## config.mk

```make
export PLATFORM = asap7
export DESIGN_NAME = spi_display_rx
export DESIGN_NICKNAME = d
export VERILOG_FILES = /design/src/rtl/spi_display_rx_pkg.sv /design/src/rtl/spi_display_rx_byte_rx.sv /design/src/rtl/spi_display_rx.sv
export SDC_FILE = /design/constraint.sdc
export NUM_CORES = 1
export LEC_CHECK = 0
export ABC_CLOCK_PERIOD_IN_PS = 694
export BUFFER_PORTS_ARGS = -buffer_cell BUFx3_ASAP7_75t_R
export CORE_ASPECT_RATIO = 1.4
export CORE_MARGIN = 0.75
export CORE_UTILIZATION = 40
export CORNER = BC
export CTS_CLUSTER_DIAMETER = 8
export DETAILED_ROUTE_END_ITERATION = 7
export GPL_TIMING_DRIVEN = 0
export PLACE_DENSITY = 0.69
export SYNTH_ARGS = -nofsm -noshare
export SYNTH_HDL_FRONTEND = slang
export SYNTH_HIERARCHICAL = 1
export SYNTH_MINIMUM_KEEP_SIZE = 0
export SYNTH_SLANG_ARGS = --single-unit
```

## constraint.sdc

```tcl
# times in ps, capacitances in fF
create_clock -name i_clk -period 694 [get_ports i_clk]
set_input_delay 69.4 -clock i_clk [delete_from_list [all_inputs] [get_ports i_clk]]
set_output_delay 69.4 -clock i_clk [all_outputs]
set_load 10 [all_outputs]
```

## src/rtl/spi_display_rx_pkg.sv

```systemverilog
// Shared definitions for the display SPI receiver: opcodes, power-on window
// bounds and decoder state encoding.
package spi_display_rx_pkg;

  localparam logic [7:0] CMD_CASET = 8'h2A;
  localparam logic [7:0] CMD_PASET = 8'h2B;
  localparam logic [7:0] CMD_RAMWR = 8'h2C;

  // Power-on window matches a 240x320 portrait panel.
  localparam logic [15:0] DEF_XS = 16'd0;
  localparam logic [15:0] DEF_XE = 16'd239;
  localparam logic [15:0] DEF_YS = 16'd0;
  localparam logic [15:0] DEF_YE = 16'd319;

  typedef enum logic [2:0] {
    ST_IDLE    = 3'd0,
    ST_CASET_P = 3'd1,
    ST_PASET_P = 3'd2,
    ST_RAMWR_D = 3'd3,
    ST_IGNORE  = 3'd4
  } state_t;

  function automatic state_t cmd_to_state(input logic [7:0] c);
    case (c)
      CMD_CASET: cmd_to_state = ST_CASET_P;
      CMD_PASET: cmd_to_state = ST_PASET_P;
      CMD_RAMWR: cmd_to_state = ST_RAMWR_D;
      default:   cmd_to_state = ST_IGNORE;
    endcase
  endfunction

endpackage

```

## src/rtl/spi_display_rx_byte_rx.sv

```systemverilog
// Oversampling SPI byte receiver: synchronizes the link, detects SCLK rising
// edges, assembles MSB-first bytes and flags bytes cut short by CS.
module spi_byte_rx (
  input  logic       i_clk,
  input  logic       i_rst,
  input  logic       i_sclk,
  input  logic       i_mosi,
  input  logic       i_dc,
  input  logic       i_cs,
  output logic       o_byte_valid,
  output logic [7:0] o_byte,
  output logic       o_byte_dc,
  output logic       o_err
);

  logic       r_sclk_s1, r_sclk_s2, r_sclk_d;
  logic       r_mosi_s1, r_mosi_s2;
  logic       r_dc_s1, r_dc_s2;
  logic       r_cs_s1, r_cs_s2;
  logic [7:0] r_shift;
  logic [2:0] r_cnt;
  logic       r_byte_valid;
  logic [7:0] r_byte;
  logic       r_byte_dc;
  logic       r_err;
  logic       w_rise;
  logic [7:0] w_shift_next;

  assign w_rise       = r_sclk_s2 & ~r_sclk_d;
  assign w_shift_next = {r_shift[6:0], r_mosi_s2};

  always_ff @(posedge i_clk or posedge i_rst) begin
    if (i_rst) begin
      r_sclk_s1    <= 1'b0;
      r_sclk_s2    <= 1'b0;
      r_sclk_d     <= 1'b0;
      r_mosi_s1    <= 1'b0;
      r_mosi_s2    <= 1'b0;
      r_dc_s1      <= 1'b0;
      r_dc_s2      <= 1'b0;
      r_cs_s1      <= 1'b1;
      r_cs_s2      <= 1'b1;
      r_shift      <= 8'h00;
      r_cnt        <= 3'd0;
      r_byte_valid <= 1'b0;
      r_byte       <= 8'h00;
      r_byte_dc    <= 1'b0;
      r_err        <= 1'b0;
    end else begin
      r_sclk_s1    <= i_sclk;
      r_sclk_s2    <= r_sclk_s1;
      r_sclk_d     <= r_sclk_s2;
      r_mosi_s1    <= i_mosi;
      r_mosi_s2    <= r_mosi_s1;
      r_dc_s1      <= i_dc;
      r_dc_s2      <= r_dc_s1;
      r_cs_s1      <= i_cs;
      r_cs_s2      <= r_cs_s1;
      r_byte_valid <= 1'b0;
      // CS deassertion aborts any partial byte; a nonzero count means bits were lost.
      if (r_cs_s2) begin
        r_cnt <= 3'd0;
        if (r_cnt != 3'd0) r_err <= 1'b1;
      end else if (w_rise) begin
        r_shift <= w_shift_next;
        r_cnt   <= r_cnt + 3'd1;
        if (r_cnt == 3'd7) begin
          r_byte_valid <= 1'b1;
          r_byte       <= w_shift_next;
          r_byte_dc    <= r_dc_s2;
        end
      end
    end
  end

  assign o_byte_valid = r_byte_valid;
  assign o_byte       = r_byte;
  assign o_byte_dc    = r_byte_dc;
  assign o_err        = r_err;

endmodule

```

## src/rtl/spi_display_rx.sv

```systemverilog
// Display SPI receiver top: decodes CASET/PASET/RAMWR from the byte stream and
// strobes each RGB565 pixel with its auto-incremented window address.
module spi_display_rx
  import spi_display_rx_pkg::*;
#(
  parameter int XW = 9,
  parameter int YW = 9
) (
  input  logic          i_clk,
  input  logic          i_rst,
  input  logic          i_sclk,
  input  logic          i_mosi,
  input  logic          i_dc,
  input  logic          i_cs,
  output logic          o_cmd_valid,
  output logic [7:0]    o_cmd,
  output logic          o_px_valid,
  output logic [XW-1:0] o_px_x,
  output logic [YW-1:0] o_px_y,
  output logic [15:0]   o_px_data,
  output logic          o_err
);

  logic          w_byte_valid;
  logic [7:0]    w_byte;
  logic          w_byte_dc;
  logic [15:0]   w_param;
  state_t        r_state, w_state_next;
  logic [1:0]    r_idx;
  logic [7:0]    r_phi;
  logic [15:0]   r_pstart;
  logic [XW-1:0] r_xs, r_xe, r_cur_x;
  logic [YW-1:0] r_ys, r_ye, r_cur_y;
  logic [7:0]    r_pix_hi;
  logic          r_phase;
  logic          r_cmd_valid, r_px_valid;
  logic [7:0]    r_cmd;
  logic [XW-1:0] r_px_x;
  logic [YW-1:0] r_px_y;
  logic [15:0]   r_px_data;

  spi_byte_rx u_byte_rx (
    .i_clk        (i_clk),
    .i_rst        (i_rst),
    .i_sclk       (i_sclk),
    .i_mosi       (i_mosi),
    .i_dc         (i_dc),
    .i_cs         (i_cs),
    .o_byte_valid (w_byte_valid),
    .o_byte       (w_byte),
    .o_byte_dc    (w_byte_dc),
    .o_err        (o_err)
  );

  assign w_param = {r_phi, w_byte};

  always_ff @(posedge i_clk or posedge i_rst) begin
    if (i_rst) r_state <= ST_IDLE;
    else       r_state <= w_state_next;
  end

  always_comb begin
    w_state_next = r_state;
    if (w_byte_valid) begin
      if (!w_byte_dc) begin
        w_state_next = cmd_to_state(w_byte);
      end else if ((r_state == ST_CASET_P || r_state == ST_PASET_P) && r_idx == 2'd3) begin
        w_state_next = ST_IDLE;
      end
    end
  end

  always_ff @(posedge i_clk or posedge i_rst) begin
    if (i_rst) begin
      r_idx       <= 2'd0;
      r_phi       <= 8'h00;
      r_pstart    <= 16'h0000;
      r_xs        <= DEF_XS[XW-1:0];
      r_xe        <= DEF_XE[XW-1:0];
      r_ys        <= DEF_YS[YW-1:0];
      r_ye        <= DEF_YE[YW-1:0];
      r_cur_x     <= '0;
      r_cur_y     <= '0;
      r_pix_hi    <= 8'h00;
      r_phase     <= 1'b0;
      r_cmd_valid <= 1'b0;
      r_cmd       <= 8'h00;
      r_px_valid  <= 1'b0;
      r_px_x      <= '0;
      r_px_y      <= '0;
      r_px_data   <= 16'h0000;
    end else begin
      r_cmd_valid <= 1'b0;
      r_px_valid  <= 1'b0;
      if (w_byte_valid) begin
        if (!w_byte_dc) begin
          r_cmd_valid <= 1'b1;
          r_cmd       <= w_byte;
          r_idx       <= 2'd0;
          if (w_byte == CMD_RAMWR) begin
            r_cur_x <= r_xs;
            r_cur_y <= r_ys;
            r_phase <= 1'b0;
          end
        end else begin
          case (r_state)
            ST_CASET_P, ST_PASET_P: begin
              r_idx <= r_idx + 2'd1;
              case (r_idx)
                2'd0: r_phi <= w_byte;
                2'd1: r_pstart <= w_param;
                2'd2: r_phi <= w_byte;
                2'd3: begin
                  // Start and end commit together so a half-written window never takes effect.
                  if (r_state == ST_CASET_P) begin
                    r_xs <= r_pstart[XW-1:0];
                    r_xe <= w_param[XW-1:0];
                  end else begin
                    r_ys <= r_pstart[YW-1:0];
                    r_ye <= w_param[YW-1:0];
                  end
                end
                default: ;
              endcase
            end
            ST_RAMWR_D: begin
              if (!r_phase) begin
                r_pix_hi <= w_byte;
                r_phase  <= 1'b1;
              end else begin
                r_phase    <= 1'b0;
                r_px_valid <= 1'b1;
                r_px_x     <= r_cur_x;
                r_px_y     <= r_cur_y;
                r_px_data  <= {r_pix_hi, w_byte};
                // Equality-only wrap: an inverted window runs to 2^XW and rolls over.
                if (r_cur_x == r_xe) begin
                  r_cur_x <= r_xs;
                  r_cur_y <= (r_cur_y == r_ye) ? r_ys : r_cur_y + YW'(1);
                end else begin
                  r_cur_x <= r_cur_x + XW'(1);
                end
              end
            end
            default: ;
          endcase
        end
      end
    end
  end

  assign o_cmd_valid = r_cmd_valid;
  assign o_cmd       = r_cmd;
  assign o_px_valid  = r_px_valid;
  assign o_px_x      = r_px_x;
  assign o_px_y      = r_px_y;
  assign o_px_data   = r_px_data;

endmodule

```

==> results by group, run 1 <==
Outcome
  • Status: complete, no violations

Synth
  • Seq/Total Area, Yosys: 54.0%
  • Yosys reg bits: about 150
  • Adder-Cell Fraction of Synth Area: 0%
  • Post-Syn Area per Cell: ~0.15 um2
  • Simple-gate area share of the yosys netlist: 17.8%
  • Count leader, synth: DFFASRHQNx1
  • Mapped cell area: 107 um2
  • Post-synth top cells: DFFASRHQNx1, OA21x2, INVx1
  • Syn Inst Count: around 700
  • Largest area contributor in the netlist: DFFASRHQNx1
  • XOR/XNOR Fraction of Synth Area: between 3 and 4%
  • Synth unique cells: 37
  • Largest family of logic cells by synthesized area: simple AND/OR/NAND/NOR gates
  • Asr flop ratio synth: between 90% and 100%
  • Compound-gate portion of the synthesized area: about 17%
  • Leading post-synthesis cells by cell area: DFFASRHQNx1, OA21x2, NAND2x1, INVx1, OR3x1
  • Dominant synthesized flop cell: DFFASRHQNx1
  • Synth Warn #: 33
  • Synth top area share: between 50% and 60%

Clock tree
  • H-Tree Depth: 4
  • CTS Buf Count: 17
  • Clk Latency, worst-skew pair: approximately 65 ps
  • Clock Pin Slew Worst Setup and Hold Paths: around 14 ps
  • Clock sinks: 152
  • CTS root buf: BUFx4
  • CTS tree: done
  • Max clock buf depth: 2

Drt
  • ANT nets after route: 0
  • DR pass1 iterations: 4
  • M2 wire length: 702 um
  • M3 wire length: around 1100 um
  • Total length of routed M4 wires: around 110 um
  • Routed WL per cell: 1.81 um
  • DRC viols: 0
  • 1st-iter DRT viols: approximately 150
  • Via density: 6.20
  • Drt total wl: between 1500 and 2000 um
  • DR vias: around 6700

STA
  • Setup WS post-layout: roughly 450 ps
  • RSZ-0062 raised after global routing: false
  • TNS Setup: 0 ps
  • Worst-margin pin slew: between 150 and 200 ps
  • Endpoints failing setup: 0
  • Max Slew Vio Count: 0
  • Fmax: 4.06 GHz
  • Period utilization: between 30 and 40%
  • Final hold viol count: 0
  • Worst slew margin: between 30% and 40%
  • Fin crit period: about 250 ps
  • Clock skew: ~5.2 ps
  • Fin Hold WS: around 2.7 ps

Cells and area
  • P&R area growth vs syn: 20.2%
  • # diodes: 0
  • Post-layout util: 48.6%
  • Final nets: around 930
  • Max reg flops: 16
  • Share of cells above drive strength 1: 31.2%
  • # fillers: approximately 1300
  • Finished Layout Cells: between 1000 and 1500

Die
  • Die height: between 20 and 25 um
  • I/O pins: 51
  • Initial Util: 40.4%
  • Rows: between 70 and 80
  • Core area: about 260 um2
  • Die area: 319 um2
  • Die width: 15.3 um

Global route
  • Largest net degree at the start of global routing: 59
  • Number of global-route vias before repair: between 6000 and 7000
  • GR Util M4: around 1.9%
  • Gr usage total: 7.79%
  • Grt M3 use: between 10% and 20%
  • Overflow after GRT: 0
  • M2 GRT Util: ~16%
  • Global route hottest layer: M3
  • First-pass GRT wire length: approximately 3100 um

Setup path
  • Critical Path RT: approximately 740 ps
  • Worst EP arrival: a little under 300 ps
  • Nature of the critical path endpoint: flip-flop
  • Worst setup SP type: flip-flop
  • Crit-path max FO: 10
  • Critical path class: reg -> reg

Power
  • Max IR drop VDD: between 1.5 and 2 mV
  • Power density cells: 4250 nW/um2
  • Lkg Pwr: 69.5 nW

Place
  • Post-DP HPWL: ~1400 um
  • Placed Instances: roughly 1000
  • Buffers on Ports: 50
  • GPL Wtd Cong: roughly 0.58
  • Pre-CTS setup slack: roughly 450 ps

Worst hold path
  • Hold crit path type: in -> reg

Run
  • Max Cap Viol: 0
==> stage by stage <==
stage                     total power, W  instance area, um2
after floorplan                 0.000224                 113
after global placement          0.000227                 122
after detailed placement        0.000229                 122
after CTS                       0.000548                 128
after global routing            0.000561                 128
final                           0.000546                 128
==> cells in the final DEF (no fill, tap or decap), types with 8 or more instances in the layout <==
cell	instances
BUFx2	30
OR3x1	43
TIEHIx1	152
NAND2x1	94
BUFx3	55
AO21x1	19
AND2x2	20
OA21x2	108
NOR2x1	8
BUFx10	16
AOI21x1	23
XOR2x2	18
DFFASRHQNx1	152
INVx1	101
AND3x1	19
==> power by group <==
group / switching [W] / internal (W) / leakage, nW
logic: 0.0000174 / 0.00000545 / 49.2
clock network: 0.000139 / 0.000182 / 4.82
registers: 0.00000535 / 0.000196 / 15.5
==> path summary, 6_finish.rpt <==
path,from,to,slack (ps),cells after the start
max,u_byte_rx/o_byte_dc,o_px_y[0],448,9
min,i_cs,u_byte_rx/r_cs_s1,3,1
max reg2reg,u_byte_rx/o_byte_dc,o_px_y[0],448,9
min reg2reg,u_byte_rx/r_cs_s1,u_byte_rx/r_cs_s2,31,1
max in group asynchronous,i_rst,u_byte_rx/r_cs_s2,576,2
min in group asynchronous,i_rst,r_pstart[4],20,2
==> metal layers <==
layer | part of all wire, % | vias to the layer above
M7 | 0 | -
M3 | 56 | 255
M5 | 2.4 | 0
M6 | 0 | 0
M4 | 5.6 | 46
M1 | - | 2539
M2 | 36 | 3821
==> what timing repair did <==
action,CTS,global route
endpoints found under the setup margin,0,0
endpoints found under the hold margin,0,2
setup buffers,0,0
resized for setup,0,0
hold buffers,0,2
==> worst max-delay path, cell delays in order (launching register included) <==
cell	delay, ps
DFFASRHQNx1	39
INVx1	10
BUFx4f	22
NAND3x2	24
OR2x2	23
INVx1	10
BUFx2	26
BUFx2	35
NAND2x1	19
OA21x2	18
==> layout make-up <==
type / instances / area (um2) / share of cell area, %
buffer: 38 / 3.38 / 2.64
clock buffer: 21 / 4.24 / 3.31
clock inverter: 11 / 1.43 / 1.11
inverter: 103 / 4.56 / 3.56
multi-input combinational: 401 / 41.1 / 32.0
sequential: 152 / 57.6 / 44.9
tap: 142 / 4.14 / 3.23
tie: 152 / 6.65 / 5.18
timing repair buffer: 54 / 5.16 / 4.02
==> cell families (layout without fill, tap and decap cells) <==
family	count (synthesis)	in the layout
other	2	152
buffers and inverters	141	227
AOI/OAI and AO/OA	171	171
DFF	152	152
and+or+nand+nor	208	208
xor gates and xnor gates	22	22
Power figures use the tool's default switching activity.
==> run 2, diff against run 1 <==
ABC_CLOCK_PERIOD_IN_PS = 250   (was 694)
clock period = 250 ps   (was 694 ps; I/O delays follow)
==> run 2 against run 1 <==
  * Power increased to 2.7 times the previous value
  * Sequential power increased to 2.8 times the previous value
  * Critical path depth decreased by 3
  * Critical endpoint is now r_cur_x[8]
  * Largest cell class unchanged
==> results by group, run 2 (synthesized netlist as in run 1, its figures left out) <==
Global route
  • Overflow after GRT: 0
  • GR Util M4: under 10%
  • Grt M3 use: between 15 and 20%
  • Largest net degree at the start of global routing: 47
  • Number of global-route vias before repair: between 6000 and 7000
  • Gr usage total: under 10%
  • M2 GRT Util: 16.4%
  • First-pass GRT wire length: slightly above 3000 um
  • Global route hottest layer: M3

Cells and area
  • Post-layout util: between 40% and 50%
  • Share of cells above drive strength 1: between 30% and 40%
  • Final nets: 941
  • # fillers: between 1000 and 1500
  • Highest-count cells in the layout ignoring fill and taps: DFFASRHQNx1, TIEHIx1, OA21x2
  • Post-route cell area: about 130 um2
  • Max reg flops: 16
  • # diodes: 0
  • P&R area growth vs syn: 20.5%

Clock tree
  • CTS tree: done
  • CTS Buf Count: 17
  • Clock Pin Slew Worst Setup and Hold Paths: 12 ps
  • Clk Latency, worst-skew pair: 63 ps
  • CTS root buf: BUFx4
  • Clock sinks: 152
  • Max clock buf depth: 2
  • H-Tree Depth: 4
  • Postcts setup bufs: 0

STA
  • Fin Hold WS: around 1.3 ps
  • Fin crit period: about 240 ps
  • Period utilization: a little over nine tenths
  • Fmax: 4.21 GHz
  • Worst slew margin: between 40 and 50%
  • Worst-margin pin slew: roughly 180 ps
  • Max Slew Vio Count: 0
  • Endpoints failing setup: 0
  • RSZ-0062 raised after global routing: false
  • Clock skew: 4.09 ps
  • Final hold viol count: 0

Drt
  • Drt total wl: roughly 1900 um
  • 1st-iter DRT viols: 104
  • DR pass1 iterations: 4
  • Routed WL per cell: ~1.8 um
  • DRC viols: 0
  • ANT nets after route: 0
  • DR vias: 6719
  • Via density: slightly above 6

Outcome
  • Status: complete, no violations

Power
  • Max IR drop VDD: 5.43 mV
  • Power density cells: 11400 nW/um2
  • Lkg Pwr: between 60 and 70 nW

Setup path
  • Nature of the critical path endpoint: flip-flop
  • Worst EP arrival: 285 ps
  • Slowest library cell on the worst path: DFFASRHQNx1
  • Critical path class: reg -> reg
  • Worst setup SP type: flip-flop
  • CP peak stage delay: 58 ps
  • Crit-path max FO: 5
  • Worst-path cell chain: OR4x1, OR3x1, OR2x2, OR3x1, XOR2x2, OA21x2
  • Worst path most repeated cell: OR3x1
  • Critical Path RT: about 300 ps

Die
  • I/O pins: 51
  • Initial Util: 40.4%
  • Die width: about 15 um
  • Rows: a little over 70
  • Die area: about 320 um2
  • Die height: ~21 um
  • Core area: 264 um2

Place
  • Post-DP HPWL: 1400 um
  • Buffers on Ports: 50
  • GPL Wtd Cong: 0.576
  • Post-DP Area: 122 um2

Worst hold path
  • Hold crit path type: in -> async

Run
  • Max Cap Viol: 0
## run 2: layer usage
metal  part of all wire (%)  routed length, um
M2                       37                700
M3                       55               1040
M4                      6.2                119
M5                      2.4                 46
M6                        0                  0
M7                        0                  0
## run 2: what timing repair did
item                                    CTS  global route
hold buffers                             18             0
endpoints found under the hold margin    46             0
endpoints found under the setup margin    0             6
resized for setup                         0             1
## run 2: final timing paths
kind	from	endpoint	slack, ps	depth (start not counted)
hold / removal	i_rst	r_pstart[1]	1	4
max in group asynchronous	i_rst	r_xe[1]	136	6
hold reg to reg	u_byte_rx/r_dc_s1	u_byte_rx/r_dc_s2	31	1
min in group i_clk	i_mosi	u_byte_rx/r_mosi_s1	8	5
setup / recovery	r_cur_x[1]	r_cur_x[8]	13	6
setup reg to reg	r_cur_x[1]	r_cur_x[8]	13	6
## run 2: area by class of cell
cell class	count	area, um2	share of cell area [%]
inverter	103	4.56	3.55
tap	142	4.14	3.22
buffer	38	3.40	2.64
timing repair buffer	70	6.33	4.92
clock inverter	7	0.525	0.408
tie	152	6.65	5.17
clock buffer	22	4.26	3.31
sequential	152	57.6	44.8
multi-input combinational	401	41.1	31.9
## run 2: power by group
part | switching [W] | total [W] | internal, W
Sequential | 0.0000150 | 0.000560 | 0.000545
Clock | 0.000347 | 0.000832 | 0.000485
Combinational | 0.0000492 | 0.0000685 | 0.0000192
## run 2: critical path: cells and delay by family, from the launching register on
kind	cells	cell delay, ps
flops	1	58
compound gates	1	15
xor+xnor	1	26
simple gates	4	121
## run 2: metrics by stage
step	setup TNS (ps)	worst slack, ps	std cells	power (W)
after floorplan	0	29.3	846	0.000621
after global placement	-100	-12.7	1038	0.000629
after detailed placement	0	7.73	1040	0.000635
after CTS	0	4.42	1087	0.00147
after global routing	0	3.98	1087	0.00150
final	0	12.7	1087	0.00146
==> run 3, diff against run 2 <==
SETUP_SLACK_MARGIN = 40.0   (was default)
==> run 3 against run 2 <==
  * Non-clock buffer count is 65 higher
  * Utilization up 3.3 points
  * Power up 1.4%
  * Sequential share of layout area decreased by 2.8 points
  * Fmax grew 10%
  * Worst setup slack improved by 22 ps
  * Worst hold slack worse by 0.091 ps
  * Global-route usage grew 0.41 points
==> results by group, run 3 (synthesized netlist as in run 1, its figures left out) <==
Outcome
  • Status: complete, no violations

Clock tree
  • Clock Pin Slew Worst Setup and Hold Paths: 14 ps
  • CTS tree: done
  • Max clock buf depth: 2
  • CTS Buf Count: 17
  • CTS root buf: BUFx4
  • Clock sinks: approximately 150
  • H-Tree Depth: 4
  • Clk Latency, worst-skew pair: 65 ps

Drt
  • Routed WL per cell: between 1.5 and 2 um
  • Via density: ~6.2
  • M2 wire length: between 600 and 700 um
  • Total length of routed M4 wires: approximately 150 um
  • M3 wire length: around 1100 um
  • DRC viols: 0
  • ANT nets after route: 0
  • 1st-iter DRT viols: approximately 150
  • DR pass1 iterations: 4
  • DR vias: roughly 7000
  • Drt total wl: just over 2000 um

STA
  • Worst slew margin: 40.9%
  • Period utilization: between 80% and 90%
  • Max Slew Vio Count: 0
  • Final hold viol count: 0
  • Fmax: around 4.6 GHz
  • Setup WS post-layout: between 30 and 40 ps
  • Endpoints failing setup: 0
  • Fin crit period: roughly 220 ps
  • RSZ-0062 raised after global routing: true
  • Worst-margin pin slew: around 190 ps
  • TNS Setup: 0 ps
  • Clock skew: 5.20 ps

Cells and area
  • # diodes: 0
  • Final nets: between 1000 and 1500
  • Post-route cell area: between 100 and 150 um2
  • Highest-count cells in the layout ignoring fill and taps: DFFASRHQNx1, TIEHIx1, BUFx3
  • Share of cells above drive strength 1: between 30% and 40%
  • P&R area growth vs syn: 28.6%
  • Max reg flops: 16

Die
  • I/O pins: a little over 50
  • Initial Util: roughly two fifths
  • Die height: around 21 um
  • Die width: roughly 15 um
  • Die area: 319 um2
  • Core area: roughly 260 um2
  • Rows: 71

Power
  • Internal: about 0.001 W
  • Design Power: 0.00148 W
  • Max IR drop VDD: approximately 6 mV
  • Lkg Pwr: roughly 80 nW
  • Net switching power: 0.000490 W
  • Sequential share of power: 37.7%
  • Gate power share: under 10%
  • Clock share of power: 57.6%
  • Sw frac: between 30% and 40%
  • Power density cells: 10800 nW/um2

Setup path
  • Worst EP arrival: 264 ps
  • Nature of the critical path endpoint: flip-flop
  • Critical Path RT: around 300 ps
  • FF-to-FF path depth: 7
  • Reg2reg start: u_byte_rx/o_byte[7]
  • Worst setup SP type: flip-flop
  • Critical Path Start: u_byte_rx/o_byte[7]
  • Crit-path max FO: 7
  • Critical path class: reg -> reg

Global route
  • Largest net degree at the start of global routing: a little over 50
  • Number of global-route vias before repair: between 6000 and 7000
  • First-pass GRT wire length: about 3200 um
  • Gr usage total: 8.06%
  • Overflow after GRT: 0

Place
  • Pre-CTS setup slack: approximately 8.2 ps
  • Post-DP Area: roughly 120 um2
  • Buffers on Ports: 50
  • GPL Wtd Cong: between 0.5 and 0.6
  • Post-DP HPWL: roughly 1400 um

Run
  • Max Cap Viol: 0

Worst hold path
  • Hold crit path type: in -> async
==> run 3: cell count changes in the layout (fill, tap and decap cells not counted), moves of 3 or more <==
cell,change
INVx5,+5
BUFx6f,+18
BUFx2,-13
NAND2x2,+3
BUFx3,+58
CKINVDCx6p67,+3
NAND2x1,-3
CKINVDCx5p33,+3
INVx1,-5
==> run 3: worst paths after layout <==
| check | slack [ps] | end |
|---|---|---|
| max | 35 | r_cur_x[8] |
| min | 1 | r_pstart[1] |
| max in group asynchronous | 159 | u_byte_rx/r_cs_s1 |
| min reg2reg | 31 | u_byte_rx/r_mosi_s2 |
| min in group i_clk | 6 | u_byte_rx/r_sclk_s1 |
| max reg2reg | 35 | r_cur_x[8] |
==> run 3: metal layers <==
metal  vias up  share of wire (%)  track usage (%)
M1        2701                  -                -
M3         338                 56             17.9
M2        4007                 34             17.1
M4          60                7.2             1.94
M6           0                  0                0
M5           0                3.1             2.28
M7           -                  0                0
==> run 3: area by class of cell <==
cell class	count	area, um2
plain buffers	38	4.32
clock inverters	15	2.84
flip-flops and latches	152	57.6
tie cells	152	6.65
clock buffers	17	3.37
inverters	103	4.68
repair buffers	135	12.3
fillers	1316	127
multi-input cells	401	41.3
well taps	142	4.14
==> run 3: through the flow <==
step                      util (%)  hold WS (ps)  instances
after global placement        46.1          25.2       1038
after global routing          52.0          1.31       1155
final                         52.0          1.19       1155
after floorplan                  -          15.0        846
after CTS                     50.8          2.73       1127
after detailed placement      46.4          25.2       1040
==> run 3: power by group through the flow <==
stage	Combinational [W]	Sequential, W	Clock [W]
global placement	0.0000573	0.000572	0
detailed placement	0.0000623	0.000573	0
CTS	0.0000686	0.000560	0.000860
finish	0.0000689	0.000559	0.000853
floorplan	0.0000507	0.000571	0
global route	0.0000746	0.000560	0.000888
==> run 3: repair_timing <==
action | CTS | global route
setup endpoints to repair | 86 | 73
setup buffers | 36 | 24
resized for setup | 31 | 26
pin swaps | 7 | 13
hold endpoints to repair | 34 | 0
cloned | 1 | 4
hold buffers | 18 | 0
==> run 3: critical path: stages (launching register included) <==
cell,delay [ps]
DFFASRHQNx1,40
INVx1,10
BUFx6f,14
OR5x1,36
OA31x2,28
OR3x1,29
XOR2x2,26
OA21x2,15
